$ cat config.mk
export PLATFORM = ihp-sg13g2
export DESIGN_NAME = calc_sequencer
export DESIGN_NICKNAME = d
export VERILOG_FILES = /design/src/rtl/calc_pkg.sv /design/src/rtl/bttn_conditioner.sv /design/src/rtl/calc_sequencer.sv
export SDC_FILE = /design/constraint.sdc
export NUM_CORES = 1
export LEC_CHECK = 0
export ABC_AREA = 0
export BUFFER_PORTS_ARGS = -buffer_cell sg13g2_buf_2
export CAP_MARGIN = 20
export CORE_MARGIN = 24
export CORE_UTILIZATION = 30
export DETAILED_ROUTE_END_ITERATION = 10
export RECOVER_POWER = 50
export SYNTH_ARGS = -nofsm -noshare
export SYNTH_HDL_FRONTEND = slang
export SYNTH_HIERARCHICAL = 1
export SYNTH_SLANG_ARGS = --single-unit
$ cat constraint.sdc
create_clock -name fifty_MHz -period 2.6 [get_ports fifty_MHz]
set_input_delay 0.39 -clock fifty_MHz [delete_from_list [all_inputs] [get_ports fifty_MHz]]
set_output_delay 0.39 -clock fifty_MHz [all_outputs]
set_load 0.05 [all_outputs]
$ cat src/rtl/calc_pkg.sv
// Shared types and constants for the calculator sequencer.
// Phase encoding, PIO tags, op codes and op classification helpers.
package calc_pkg;

  typedef enum logic [3:0] {
    PH_ENTER_A = 4'd0,
    PH_SEL_OP  = 4'd1,
    PH_ENTER_B = 4'd2,
    PH_BUSY    = 4'd3,
    PH_SHOW    = 4'd4,
    PH_ERR     = 4'd5
  } phase_e;

  localparam logic [2:0] TAG_CLR   = 3'b111;
  localparam logic [2:0] TAG_A     = 3'b001;
  localparam logic [2:0] TAG_OP    = 3'b010;
  localparam logic [2:0] TAG_UNARY = 3'b011;
  localparam logic [2:0] TAG_B     = 3'b100;
  localparam logic [2:0] TAG_CHAIN = 3'b101;

  localparam logic [9:0] OP_ADD  = 10'b0000000001;
  localparam logic [9:0] OP_SUB  = 10'b0000000010;
  localparam logic [9:0] OP_MUL  = 10'b0000000100;
  localparam logic [9:0] OP_DIV  = 10'b0000001000;
  localparam logic [9:0] OP_POW  = 10'b1000000010;
  localparam logic [9:0] OP_LOG2 = 10'b1000000001;
  localparam logic [9:0] OP_FACT = 10'b1000000100;
  localparam logic [9:0] OP_D2R  = 10'b1000001000;

  function automatic logic is_unary(input logic [9:0] op);
    return (op == OP_LOG2) || (op == OP_FACT) ||
           (op == OP_D2R);
  endfunction

  function automatic logic is_valid_op(input logic [9:0] op);
    return is_unary(op) ||
           (op == OP_ADD) || (op == OP_SUB) ||
           (op == OP_MUL) || (op == OP_DIV) ||
           (op == OP_POW);
  endfunction

endpackage

$ cat src/rtl/bttn_conditioner.sv
// Pushbutton conditioner: 2-flop sync, optional debounce, press pulse.
// Debounce is enabled by defining CALC_SEQ_DEBOUNCE_EN.
module bttn_conditioner #(
  parameter int DEBOUNCE_CYCLES = 500000
) (
  input  logic clk_i,
  input  logic rst_i,
  input  logic bttn_ni,
  output logic press_o
);

  logic s1_q;
  logic s2_q;

  // Synchronize the raw button; idle level is high.
  always_ff @(posedge clk_i or posedge rst_i) begin
    if (rst_i) begin
      s1_q <= 1'b1;
      s2_q <= 1'b1;
    end else begin
      s1_q <= bttn_ni;
      s2_q <= s1_q;
    end
  end

`ifdef CALC_SEQ_DEBOUNCE_EN
  localparam int CW = $clog2(DEBOUNCE_CYCLES + 1);
  localparam logic [CW-1:0] CMAX =
    CW'(DEBOUNCE_CYCLES - 1);

  logic          stable_q;
  logic [CW-1:0] cnt_q;
  logic          flip;

  assign flip    = (s2_q != stable_q) &&
                   (cnt_q == CMAX);
  assign press_o = flip && !s2_q;

  // Accept a new level only after an unbroken run of samples.
  always_ff @(posedge clk_i or posedge rst_i) begin
    if (rst_i) begin
      stable_q <= 1'b1;
      cnt_q    <= '0;
    end else if (s2_q == stable_q) begin
      cnt_q    <= '0;
    end else if (flip) begin
      stable_q <= s2_q;
      cnt_q    <= '0;
    end else begin
      cnt_q    <= cnt_q + 1'b1;
    end
  end
`else
  logic prev_q;

  assign press_o = prev_q && !s2_q;

  // Previous synchronized level for falling-edge detect.
  always_ff @(posedge clk_i or posedge rst_i) begin
    if (rst_i) prev_q <= 1'b1;
    else       prev_q <= s2_q;
  end
`endif

endmodule

$ cat src/rtl/calc_sequencer.sv
// Calculator sequencer FSM: operand capture, ALU launch, PIO tagging.
// Define CALC_SEQ_DEBOUNCE_EN to debounce the pushbuttons.
module calc_sequencer
  import calc_pkg::*;
#(
  parameter int DEBOUNCE_CYCLES = 500000,
  parameter int CALC_TIMEOUT    = 65535
) (
  input  logic        fifty_MHz,
  input  logic        reset,
  input  logic        bttn0,
  input  logic        bttn1,
  input  logic [9:0]  sw,
  input  logic [19:0] entry_val,
  input  logic        calc_done,
  input  logic [19:0] calc_result,
  output logic [19:0] op_a,
  output logic [19:0] op_b,
  output logic [9:0]  op_sel,
  output logic        calc_start,
  output logic [3:0]  phase,
  output logic        entry_clr,
  output logic [22:0] pio_word,
  output logic        pio_valid,
  output logic        err
);

  localparam int TW = $clog2(CALC_TIMEOUT + 1);
  localparam logic [TW-1:0] TLAST =
    TW'(CALC_TIMEOUT - 1);

  logic p0;
  logic p1;

  bttn_conditioner #(
    .DEBOUNCE_CYCLES(DEBOUNCE_CYCLES)
  ) u_b0 (
    .clk_i  (fifty_MHz),
    .rst_i  (reset),
    .bttn_ni(bttn0),
    .press_o(p0)
  );

  bttn_conditioner #(
    .DEBOUNCE_CYCLES(DEBOUNCE_CYCLES)
  ) u_b1 (
    .clk_i  (fifty_MHz),
    .rst_i  (reset),
    .bttn_ni(bttn1),
    .press_o(p1)
  );

  phase_e        state_q, state_d;
  logic [19:0]   op_a_q, op_a_d;
  logic [19:0]   op_b_q, op_b_d;
  logic [9:0]    op_sel_q, op_sel_d;
  logic [19:0]   res_q, res_d;
  logic [TW-1:0] tmo_q, tmo_d;
  logic          err_q, err_d;
  logic          start_q, start_d;
  logic          clr_q, clr_d;
  logic [22:0]   pw_q, pw_d;
  logic          pv_q, pv_d;

  // All state and registered outputs.
  always_ff @(posedge fifty_MHz or posedge reset) begin
    if (reset) begin
      state_q  <= PH_ENTER_A;
      op_a_q   <= '0;
      op_b_q   <= '0;
      op_sel_q <= '0;
      res_q    <= '0;
      tmo_q    <= '0;
      err_q    <= 1'b0;
      start_q  <= 1'b0;
      clr_q    <= 1'b0;
      pw_q     <= '0;
      pv_q     <= 1'b0;
    end else begin
      state_q  <= state_d;
      op_a_q   <= op_a_d;
      op_b_q   <= op_b_d;
      op_sel_q <= op_sel_d;
      res_q    <= res_d;
      tmo_q    <= tmo_d;
      err_q    <= err_d;
      start_q  <= start_d;
      clr_q    <= clr_d;
      pw_q     <= pw_d;
      pv_q     <= pv_d;
    end
  end

  // Next-state logic; clear (p0) overrides every state and p1.
  always_comb begin
    state_d  = state_q;
    op_a_d   = op_a_q;
    op_b_d   = op_b_q;
    op_sel_d = op_sel_q;
    res_d    = res_q;
    tmo_d    = tmo_q;
    err_d    = err_q;
    start_d  = 1'b0;
    clr_d    = 1'b0;
    pw_d     = pw_q;
    pv_d     = 1'b0;
    if (p0) begin
      state_d  = PH_ENTER_A;
      op_a_d   = '0;
      op_b_d   = '0;
      op_sel_d = '0;
      err_d    = 1'b0;
      clr_d    = 1'b1;
      pw_d     = {TAG_CLR, 20'd0};
      pv_d     = 1'b1;
    end else begin
      unique case (state_q)
        PH_ENTER_A: if (p1) begin
          op_a_d  = entry_val;
          pw_d    = {TAG_A, entry_val};
          pv_d    = 1'b1;
          clr_d   = 1'b1;
          state_d = PH_SEL_OP;
        end
        PH_SEL_OP: if (p1 && is_valid_op(sw)) begin
          op_sel_d = sw;
          pv_d     = 1'b1;
          if (is_unary(sw)) begin
            pw_d    = {TAG_UNARY, 10'd0, sw};
            start_d = 1'b1;
            tmo_d   = '0;
            state_d = PH_BUSY;
          end else begin
            pw_d    = {TAG_OP, 10'd0, sw};
            state_d = PH_ENTER_B;
          end
        end
        PH_ENTER_B: if (p1) begin
          op_b_d = entry_val;
          pw_d   = {TAG_B, entry_val};
          pv_d   = 1'b1;
          if (op_sel_q == OP_DIV &&
              entry_val == 20'd0) begin
            err_d   = 1'b1;
            state_d = PH_ERR;
          end else begin
            start_d = 1'b1;
            tmo_d   = '0;
            state_d = PH_BUSY;
          end
        end
        PH_BUSY: begin
          if (calc_done) begin
            res_d   = calc_result;
            state_d = PH_SHOW;
          end else if (tmo_q == TLAST) begin
            err_d   = 1'b1;
            state_d = PH_ERR;
          end else begin
            tmo_d = tmo_q + 1'b1;
          end
        end
        PH_SHOW: if (p1) begin
          op_a_d  = res_q;
          pw_d    = {TAG_CHAIN, 20'd0};
          pv_d    = 1'b1;
          state_d = PH_SEL_OP;
        end
        PH_ERR: ;
        default: state_d = PH_ENTER_A;
      endcase
    end
  end

  assign op_a       = op_a_q;
  assign op_b       = op_b_q;
  assign op_sel     = op_sel_q;
  assign calc_start = start_q;
  assign phase      = state_q;
  assign entry_clr  = clr_q;
  assign pio_word   = pw_q;
  assign pio_valid  = pv_q;
  assign err        = err_q;

endmodule

Yosys cells after proc, flatten, opt, wreduce, memory -nomap -nowiden
Index checks and enable logic that the tools add are counted.
Operators by class
  bitwise gates (word level): 1
  add/subtract/negate cells: 1
  equal/unequal tests: 31
  reductions and logical operators: 33
  mux-type cells: 50
Operator list (count)
  two-way mux 23 bit: 5
  two-way mux 20 bit: 5
  two-way mux 16 bit: 6
  one-hot mux 23 bit (4 select lines): 1
  one-hot mux 16 bit (3 select lines): 1
  == test 10 bit, second input constant: 4
  one-hot mux 20 bit (2 select lines): 1
  two-way mux 10 bit: 3
  two-way mux 4 bit: 6
  two-way mux 21 bit: 1
  inequality test 3 bit, second input constant: 7
  == test 10 x 4 -> 1 bit, second input constant: 2
  logical NOT 20 bit: 1
  one-hot mux 4 bit (5 select lines): 1
  adder 16 x 1 -> 16 bit, second input constant: 1
  == test 16 bit, second input constant: 1
  two-way mux 1 bit: 16
  AND reduction 5 bit: 3
  inequality test 2 bit, second input constant: 7
  == test 10 x 1 -> 1 bit, second input constant: 1
  == test 10 x 2 -> 1 bit, second input constant: 1
  == test 10 x 3 -> 1 bit, second input constant: 1
  nonzero test 3 bit: 3
  == test 4 x 2 -> 1 bit, second input constant: 2
  other kinds (18): 36
Word-level totals
  output and inout port bits: 81
  flip-flop bits (word level): 123
  bits of input ports: 55

Logic depth before layout (Yosys ltp)
Gate-level depths: netlist (run 1).
  depth in word-level cells: 12
  mapped depth: 10
  depth with buffers taken out: 7

Hierarchy
Netlist (run 1), hierarchy kept.
By module, submodules not included
  calc_sequencer: area an instance 9944.4 sq um, instances 1, cells an instance 539, seq. area each 5682.7 sq um
  bttn_conditioner: area an instance 170.6 sq um, instances 2, cells an instance 6, seq. area each 147.0 sq um

Worst setup path before layout (run 1)
No wires, ideal clock.
  path type: input -> register
  start: input port sw[7]
  end: register tmo_q[1]
  data arrival time: 1304 ps
  setup slack: 1177 ps
  stages: 8
  cells stage by stage: nor4_2 nor2b_2 nand4_1 a221oi_1 buf_4 buf_16 o21ai_1 a21o_1
Between the ends
  cells in the longest elaborated chain, start to end: 11
Ends and longest elaborated chain
  start, declared: line calc_sequencer.sv:13  | input logic [9:0] sw,
  == test 10 bit: line calc_pkg.sv:31  | return (op == OP_LOG2) || (op == OP_FACT) ||
  logical OR 1 bit (2 in series): line calc_pkg.sv:31
  logical OR 1 bit: line calc_pkg.sv:36  | return is_unary(op) ||
  logical OR 1 bit (2 in series): line calc_pkg.sv:37  | (op == OP_ADD) || (op == OP_SUB) ||
  logical OR 1 bit (2 in series): line calc_pkg.sv:38  | (op == OP_MUL) || (op == OP_DIV) ||
  logical AND 1 bit: line calc_sequencer.sv:125  | PH_SEL_OP: if (p1 && is_valid_op(sw)) begin
  inequality test 2 bit (no line)
  AND reduction 8 bit (no line) *
  end signal, assigned: line calc_sequencer.sv:85  | tmo_q <= tmo_d;
  end, declared: line calc_sequencer.sv:58  | logic [TW-1:0] tmo_q, tmo_d;
Every way passes the cells marked *; elsewhere a longest branch is shown, timed or not.
A chain may end at the register's enable or synchronous reset.

Final worst setup path (run 1)
  start: register state_q[2] (netlist: phase[2])
  end: register res_q[6]
Between the ends
  cells in the longest elaborated chain, start to end: 2
Ends and longest elaborated chain
  start, declared: line calc_sequencer.sv:53  | phase_e state_q, state_d;
  start signal, assigned: line calc_sequencer.sv:80  | state_q <= state_d;
  == test 4 x 2 -> 1 bit: line calc_sequencer.sv:117  | unique case (state_q)
  AND reduction 3 bit (no line)
  end signal, assigned: line calc_sequencer.sv:84  | res_q <= res_d;
  end, declared: line calc_sequencer.sv:57  | logic [19:0] res_q, res_d;
Every way passes these cells.

==> results of run 1 <==
## state kept, by name, summed over array words and instances, names as in the netlist, 3 cells and up
signal,flops
tmo_q,16
op_b,20
res_q,20
op_sel,10
pio_word,23
op_a,20
phase,3
## layout by cell type (no fill, tap or decap), types with 16 or more instances in the layout
cell and n:
mux2_1 44, dfrbpq_1 122, buf_2 99, buf_16 16, inv_1 73, buf_8 33
nand2_1 46, buf_1 90, a22oi_1 57, o21ai_1 43, and2_1 17, a21oi_1 16
nor2_1 17
## cell families (layout without fill, tap and decap cells)
logic type      after synthesis  after routing  synth area share, %
compound gates              132            132                 13.3
flops                       122            122                 58.1
other cells                   1              1               0.0706
simple gates                146            146                 12.9
mux                          44             44                 7.76
buf+inv                     104            312                 7.62
xor+xnor                      2              2                0.282
## final cells by class
type / instances / area [um^2]
flip-flops and latches: 122 / 5980
inverters: 68 / 372
repair buffers: 189 / 1550
multi-input cells: 324 / 3520
clock buffers: 49 / 1500
clock inverters: 6 / 32.7
tie cells: 1 / 7.26
fillers: 2067 / 20600
## stage by stage
stage / instances / setup slack, ps / util, %
2_1_floorplan: 551 / 13.4 / -
3_3_place_gp: 704 / 598 / 34.3
3_5_place_dp: 704 / 580 / 34.3
4_1_cts: 759 / 590 / 38.9
5_1_grt: 759 / 490 / 38.7
6_report: 759 / 590 / 38.7
## worst register-to-register path, stage by stage, from the launching register on
cell	delay [ps]
dfrbpq_1	240
buf_1	160
nand3b_1	330
nor3_1	680
buf_2	310
mux2_1	190
## synthesized netlist by cell type (all sizes together), types with 4 or more instances
library cell  count  area (um^2)
a21o             11          142
a21oi            20          203
a22oi            57          618
and2             17          154
buf              36          412
dfrbpq          122         5980
inv              68          372
mux2             44          798
nand2            48          356
nand2b            4         47.2
nand3            11         99.8
nand4             9         98.0
nor2             18          134
nor2b            12          123
nor3             12          131
nor4              9          109
o21ai            43          390
## layer usage
| metal | wire (um) | up-vias |
|---|---|---|
| Metal1 | - | 2403 |
| Metal2 | 13000 | 2212 |
| Metal3 | 11500 | 79 |
| Metal4 | 627 | 2 |
| Metal5 | 14 | - |
## how the worst max path moves through the flow
| stage | end | startpoint | cells after the start | slack, ps |
|---|---|---|---|---|
| 2_1_floorplan | calc_start$_DFF_PP0_ | reset | 1 | 10 |
| 5_1_grt | res_q[17]$_DFFE_PP0P_ | phase[2]$_DFFE_PP0P_ | 5 | 490 |
| 3_5_place_dp | tmo_q[11]$_DFFE_PP0P_ | sw[7] | 8 | 580 |
| 3_3_place_gp | tmo_q[4]$_DFFE_PP0P_ | sw[7] | 8 | 600 |
| 6_report | res_q[6]$_DFFE_PP0P_ | phase[2]$_DFFE_PP0P_ | 5 | 590 |
| 4_1_cts | res_q[7]$_DFFE_PP0P_ | phase[2]$_DFFE_PP0P_ | 5 | 590 |
## power breakdown
| group | internal, mW | switching, mW |
|---|---|---|
| Combinational | 0.465 | 1.04 |
| Sequential | 3.19 | 0.173 |
| Clock | 1.83 | 0.717 |
==> impl_metrics.py, run 1 <==
metrics = {
    "outcome": {
        "outcome": "finished with violations",
        "violations": "max-fanout violations",
    },
    "die": {
        "die_y_um": 233,
        "fp.coreArea_um2": 33500,
        "fp-row-count": 48,
        "io-pin-count": 136,
        "die_w_um": 233,
        "tap-cell-count": 0,
        "start_util_pct": 30.7,
        "dieArea_um2": 54400,
    },
    "routing": {
        "drc": 0,
        "vias_per_cell": 6.19,
        "drtIter0Drc": 209,
        "first_pass_iters": 4,
        "wl_um": 25100,
        "wl_per_cell_um": 33.1,
        "ant_nets": 0,
        "vias": 4696,
    },
    "clocking": {
        "cts_num_sinks": 122,
        "clkTransAtPathRegs_ps": 30,
        "h-tree-depth": 5,
        "clk_latency_ps": 380,
        "hold_buffers": 0,
        "numCtsBuffers": 49,
        "ctsRootBufferMaster": "buf_8",
        "cts_post_setup_buffers_inserted": 0,
        "ctsLongestPathBuffers": 3,
        "ctsResizeCount": 0,
        "cts_tree": "built",
    },
    "yosys": {
        "avgSynthCellArea_um2": 18.7,
        "synth-seq-cells": 122,
        "synth_fp_nets": 606,
        "synth.cell_area_um2": 10300,
        "synth_cells": 551,
        "synth_ff_type": "dfrbpq_1",
        "yosysWarnings": 5,
        "ys_types": 36,
        "ys_seq_area_share_pct": 58.1,
    },
    "timing": {
        "fanout_violations": 1,
        "drv_slew": 0,
        "period_share_pct": 77.3,
        "clock_skew_ps": 20.1,
        "setup_viol": 0,
        "hold_viol": 0,
        "slew_headroom_pct": 70.6,
        "tightest_slew_ps": 737,
        "finalCriticalPeriod_ps": 2010,
        "fmax_mhz": 498,
        "timing.hold.ws_ps": 136,
        "setup-tns-final_ps": 0,
        "rsz0062_at_grt": "false",
    },
    "setup_path": {
        "reg2reg_to": "res_q[6]$_DFFE_PP0P_",
        "cp-start-kind": "register",
        "slowest_stage": "nor3_1",
        "cp_top_family": "simple AND/OR/NAND/NOR gates",
        "regToRegStartpoint": "phase[2]$_DFFE_PP0P_",
        "critical-path-max-stage-delay_ps": 680,
        "critical_path.cell_chain": "buf_1, nand3b_1, nor3_1, buf_2, mux2_1",
        "crit_buf_inv": 2,
        "cp_data_arrival_time_ps": 2260,
        "r2r_cells": 5,
        "worstPathMaxFanout": 8,
        "path_class": "reg2reg",
        "crit_required_ps": 2850,
        "r2r_slack_ps": 590,
        "end_kind": "register",
    },
    "placement": {
        "port_buffers": 134,
        "place.gp.congestion": 0.554,
        "hpwl_um": 20000,
        "dpl-instance-area_um2": 11500,
    },
    "min_path": {
        "hold_end": "u_b1/s1_q$_DFF_PP1_",
        "hp-class": "in2reg",
        "hp-start": "bttn1",
        "hold-path-cell-count": 2,
    },
    "global_routing": {
        "grtUsagemetal4_pct": 0.128,
        "grt_first_pass_wirelength_um": 37100,
        "gr-total-overflow": 0,
        "metal3_usage_pct": 10.1,
        "antenna_found_initial": 0,
        "grt_pass1_vias": 4940,
        "grt_usage_pct": 6.19,
        "use_metal2_pct": 15.1,
        "grt_max_degree": 17,
        "busiest_layer": "Metal2",
    },
    "job": {
        "max_cap_viol_count": 0,
    },
    "finish": {
        "finalInstanceArea_um2": 13000,
        "syn2layout_area_growth_pct": 26.0,
        "diodes": 0,
        "nets": 810,
        "final_layout_size_suffix_gt1_share_pct": 22.0,
    },
    "power": {
        "p_total_mw": 7.42,
        "cellPowerDensity_nw_per_um2": 573,
        "irDropWorstVdd_mv": 13.4,
        "power_leakage_nw": 1380,
    },
}
No activity file was read; power rests on OpenSTA's default activity.
==> run 2: changes to the inputs <==
==> constraint.sdc (replaced) <==
create_clock -name fifty_MHz -period 1.9 [get_ports fifty_MHz]
set_input_delay 0.285 -clock fifty_MHz [delete_from_list [all_inputs] [get_ports fifty_MHz]]
set_output_delay 0.285 -clock fifty_MHz [all_outputs]
set_load 0.05 [all_outputs]
==> run 2 against run 1 <==
Compared with the run above: sequential share of layout area fell by 0.35 points; utilization rose by 0.30 points; clock-buffer cell count did not move; routed wire length rose by 2.7%; global-route usage rose by 0.11 points; via count did not move; the flow still finishes with violations (max-fanout violations); clock power rose by 37%; cell count rose by 1.2%; first-iteration DRC count fell by 0.48%; final area rose by 0.77%; highest routed layer is now Metal4.
==> impl_metrics.py, run 2 (synthesized netlist as in run 1, its figures left out) <==
metrics = {
    "outcome": {
        "outcome": "finished with violations",
        "violations": "max-fanout violations",
    },
    "finish": {
        "layout_common_cells": "dfrbpq_1, buf_2, buf_1",
        "final_layout_size_suffix_gt1_share_pct": 22.3,
        "mostFrequentLayoutCell": "dfrbpq_1",
        "diodes": 0,
        "nFillCells": 2053,
        "finish.utilization_pct": 39.0,
        "finalNonFillerCells": 768,
        "largest_reg_flops": 23,
        "nets": 819,
        "syn2layout_area_growth_pct": 27.0,
        "finalInstanceArea_um2": 13100,
    },
    "clocking": {
        "ctsLongestPathBuffers": 3,
        "clk_latency_ps": 380,
        "cts_post_setup_buffers_inserted": 0,
        "clkTransAtPathRegs_ps": 30,
        "cts_num_sinks": 122,
        "ctsRootBufferMaster": "buf_8",
        "numCtsBuffers": 49,
        "cts_tree": "built",
        "h-tree-depth": 5,
    },
    "die": {
        "fp.coreArea_um2": 33500,
        "fp-row-count": 48,
        "dieArea_um2": 54400,
        "die_w_um": 233,
        "start_util_pct": 30.7,
        "die_y_um": 233,
        "io-pin-count": 136,
        "tap-cell-count": 0,
    },
    "timing": {
        "timing.hold.ws_ps": 90.9,
        "finalWorstSetupSlack_ps": 357,
        "fanout_violations": 1,
        "setup-tns-final_ps": 0,
        "tightest_slew_ps": 423,
        "period_share_pct": 81.2,
        "setup_viol": 0,
        "rsz0062_at_grt": "false",
        "slew_headroom_pct": 83.1,
        "finalCriticalPeriod_ps": 1540,
        "fmax_mhz": 648,
        "drv_slew": 0,
        "hold_viol": 0,
        "clock_skew_ps": 28.8,
    },
    "power": {
        "power_leakage_nw": 1370,
        "cellPowerDensity_nw_per_um2": 780,
        "irDropWorstVdd_mv": 14.8,
        "p_total_mw": 10.2,
    },
    "min_path": {
        "hp-class": "in2reg",
    },
    "setup_path": {
        "crit_required_ps": 2160,
        "path_class": "reg2reg",
        "cp_data_arrival_time_ps": 1800,
        "worstPathMaxFanout": 7,
        "cp-start-kind": "register",
        "end_kind": "register",
    },
    "routing": {
        "metal3WireLength_um": 11800,
        "first_pass_iters": 5,
        "wl_per_cell_um": 33.6,
        "wl_metal2_um": 13300,
        "wl_metal4_um": 715,
        "drc": 0,
        "drtIter0Drc": 208,
        "wl_um": 25800,
        "ant_nets": 0,
        "vias_per_cell": 6.11,
        "vias": 4696,
    },
    "global_routing": {
        "busiest_layer": "Metal2",
        "metal3_usage_pct": 10.3,
        "grt_max_degree": 17,
        "grt_pass1_vias": 5000,
        "gr-total-overflow": 0,
        "grt_usage_pct": 6.30,
        "grt_first_pass_wirelength_um": 37600,
        "grtUsagemetal4_pct": 0.328,
        "use_metal2_pct": 15.0,
        "antenna_found_initial": 0,
    },
    "placement": {
        "dpl-instance-area_um2": 11500,
        "hpwl_um": 20700,
        "port_buffers": 134,
        "place.gp.congestion": 0.554,
        "place_inst": 710,
        "place_ws_ps": 106,
    },
    "job": {
        "max_cap_viol_count": 0,
    },
}
## run 2: changes by cell type in the layout (fill, tap and decap cells not counted), sizes merged
cell	previous run	this run
dlygate4sd3	0	3
buf	238	244
## run 2: path summary, 6_finish.rpt
path / startpoint / to / slack (ps) / depth (start not counted)
setup / recovery: phase[0]$_DFFE_PP0P_ / tmo_q[4]$_DFFE_PP0P_ / 360 / 9
hold / removal: calc_result[6] / res_q[6]$_DFFE_PP0P_ / 90 / 2
setup reg to reg: phase[0]$_DFFE_PP0P_ / tmo_q[4]$_DFFE_PP0P_ / 360 / 9
hold reg to reg: u_b1/s1_q$_DFF_PP1_ / u_b1/s2_q$_DFF_PP1_ / 190 / 0
max in group asynchronous: reset / res_q[8]$_DFFE_PP0P_ / 980 / 5
min in group asynchronous: reset / u_b1/s1_q$_DFF_PP1_ / 190 / 2
## run 2: report_power, final
group	internal, mW	switching, mW
clock	2.50	0.996
sequential	4.37	0.243
combinational	0.648	1.43
## run 2: critical path, cell delays in order, from the launching register on
cell and delay, ps:
dfrbpq_1 230, buf_1 130, nand3b_1 80, buf_1 160
nor3_1 80, a21o_2 140, a221oi_1 150, buf_1 220
o21ai_1 90, mux2_1 120
## run 2: per-layer routing
layer   share of wire [%]  up-vias
Metal1                  -     2431
Metal2                 51     2167
Metal3                 46       98
Metal4                2.8        0
Metal5                  0        -
## run 2: timing repair
item,4_1_cts,5_1_grt
hold buffers,0,3
resized for setup,0,0
endpoints found under the hold margin,0,3
## run 2: cell type report
| cell class | count | area [um^2] | area share (%) |
|---|---|---|---|
| clock buffer | 49 | 1500 | 11.5 |
| tie | 1 | 7.26 | 0.0556 |
| timing repair buffer | 198 | 1650 | 12.6 |
| clock inverter | 6 | 32.7 | 0.250 |
| multi-input combinational | 324 | 3520 | 26.9 |
| sequential | 122 | 5980 | 45.7 |
| inverter | 68 | 372 | 2.85 |
==> run 3: changes to the inputs <==
==> constraint.sdc (replaced) <==
create_clock -name fifty_MHz -period 1.3 [get_ports fifty_MHz]
set_input_delay 0.195 -clock fifty_MHz [delete_from_list [all_inputs] [get_ports fifty_MHz]]
set_output_delay 0.195 -clock fifty_MHz [all_outputs]
set_load 0.05 [all_outputs]
==> run 3 against run 2 <==
Compared with the run above: the flow still finishes with violations (max-fanout violations); maximum frequency is 20% higher; global-route usage is 0.35 points higher; routed wire length increased by 6.6%; worst setup slack worse by 350 ps; sequential power grew 46%; first-iteration DRC count increased by 34%; die area did not move; critical path depth down 1; critical endpoint is now tmo_q[10]$_DFFE_PP0P_; largest cell class unchanged; largest power group unchanged.
==> impl_metrics.py, run 3 (synthesized netlist as in run 1, its figures left out) <==
metrics = {
    "outcome": {
        "outcome": "finished with violations",
        "violations": "max-fanout violations",
    },
    "routing": {
        "drc": 0,
        "wl_per_cell_um": 32.1,
        "first_pass_iters": 5,
        "drtIter0Drc": 278,
        "wl_metal2_um": 14400,
        "vias": 5146,
        "wl_um": 27500,
        "ant_nets": 0,
        "metal3WireLength_um": 12100,
        "wl_metal4_um": 1030,
        "vias_per_cell": 6.01,
    },
    "setup_path": {
        "critical-path-max-stage-delay_ps": 230,
        "critical_path.cell_chain": "nand4_1, nor3_1, a21o_2, a221oi_1, buf_2, buf_4, nor2b_2, o21ai_1",
        "crit_start": "tmo_q[9]$_DFFE_PP0P_",
        "crit_required_ps": 1540,
        "crit_buf_inv": 2,
        "regToRegStartpoint": "tmo_q[9]$_DFFE_PP0P_",
        "slowest_stage": "dfrbpq_1",
        "end_kind": "register",
        "path_class": "reg2reg",
        "cp_data_arrival_time_ps": 1530,
        "cp_top_family": "simple AND/OR/NAND/NOR gates",
        "worstPathMaxFanout": 7,
        "cp-start-kind": "register",
    },
    "clocking": {
        "ctsLongestPathBuffers": 3,
        "clkTransAtPathRegs_ps": 20,
        "h-tree-depth": 5,
        "cts_num_sinks": 122,
        "clk_latency_ps": 370,
        "numCtsBuffers": 49,
        "cts_tree": "built",
        "ctsRootBufferMaster": "buf_8",
    },
    "die": {
        "fp.coreArea_um2": 33500,
        "die_y_um": 233,
        "tap-cell-count": 0,
        "start_util_pct": 30.7,
        "dieArea_um2": 54400,
        "fp-row-count": 48,
        "die_w_um": 233,
        "io-pin-count": 136,
    },
    "placement": {
        "hpwl_um": 21500,
        "place.gp.congestion": 0.547,
        "port_buffers": 134,
    },
    "global_routing": {
        "grt_max_degree": 17,
        "antenna_found_initial": 0,
        "grt_usage_pct": 6.65,
        "grt_pass1_vias": 5183,
        "grt_first_pass_wirelength_um": 39600,
        "gr-total-overflow": 0,
    },
    "timing": {
        "timing.hold.ws_ps": 21.6,
        "fanout_violations": 1,
        "finalCriticalPeriod_ps": 1290,
        "fmax_mhz": 775,
        "drv_slew": 0,
        "clock_skew_ps": 5.05,
        "hold_viol": 0,
        "period_share_pct": 99.2,
        "slew_headroom_pct": 87.0,
        "setup_viol": 0,
        "rsz0062_at_grt": "true",
        "tightest_slew_ps": 325,
    },
    "min_path": {
        "hp-start": "calc_result[17]",
        "hp-class": "in2reg",
    },
    "power": {
        "p_total_mw": 15.3,
        "cellPowerDensity_nw_per_um2": 1090,
        "power_leakage_nw": 1310,
        "irDropWorstVdd_mv": 20.1,
    },
    "finish": {
        "nets": 905,
        "largest_reg_flops": 23,
        "syn2layout_area_growth_pct": 37.2,
        "diodes": 0,
        "layout_common_cells": "buf_2, buf_1, dfrbpq_1",
        "multiInputGateArea_um2": 3570,
        "seqCellArea_um2": 5980,
        "final_layout_size_suffix_gt1_share_pct": 27.2,
        "nFillCells": 2070,
        "mostFrequentLayoutCell": "buf_2",
    },
    "job": {
        "max_cap_viol_count": 0,
    },
}
## run 3: changes by cell type in the layout (fill, tap and decap cells not counted), moves of 7 or more
| cell | previous run | this run |
|---|---|---|
| buf_4 | 0 | 12 |
| dlygate4sd3_1 | 3 | 10 |
| buf_2 | 103 | 130 |
| buf_1 | 92 | 125 |
| buf_8 | 33 | 42 |
## run 3: path summary, 6_finish.rpt
check,endpoint,slack (ps),cells past startpoint
max,tmo_q[10]$_DFFE_PP0P_,10,8
min,res_q[17]$_DFFE_PP0P_,20,2
max reg2reg,tmo_q[10]$_DFFE_PP0P_,10,8
min reg2reg,u_b1/s2_q$_DFF_PP1_,190,0
max in group asynchronous,op_a[19]$_DFFE_PP0P_,490,4
min in group asynchronous,u_b0/prev_q$_DFF_PP1_,110,2
## run 3: cell type report
class | count | share of cell area (%)
sequential | 122 | 42.4
multi-input combinational | 324 | 25.3
inverter | 68 | 2.64
tie | 1 | 0.0514
clock buffer | 51 | 10.8
timing repair buffer | 284 | 18.6
clock inverter | 6 | 0.231
## run 3: power breakdown
group | internal (mW) | total, mW | switching, mW
registers | 6.40 | 6.76 | 0.367
logic | 1.25 | 3.42 | 2.18
clock network | 3.67 | 5.14 | 1.47
total | 11.3 | 15.3 | 4.01
## run 3: per-layer routing
metal   part of all wire, %  track usage, %
Metal2                   52            16.7
Metal3                   44            10.3
Metal4                  3.7           0.304
Metal5               0.0036               0
## run 3: stage by stage
step	area [um^2]	std cells	setup TNS (ps)	setup WS, ps	util (%)
2_1_floorplan	10300	551	0	18.8	-
3_3_place_gp	12200	772	-3460	-208	36.3
3_5_place_dp	12200	772	-4440	-273	36.3
6_report	14100	856	0	10.3	42.1
4_1_cts	13900	838	-114	-22.5	41.4
5_1_grt	14100	856	-465	-55.0	42.1
## run 3: what timing repair did
item / 4_1_cts / 5_1_grt
resized for setup: 0 / 31
setup buffers: 2 / 15
pin swaps: 8 / 10
hold endpoints to repair: 7 / 3
setup endpoints to repair: 12 / 81
hold buffers: 7 / 3
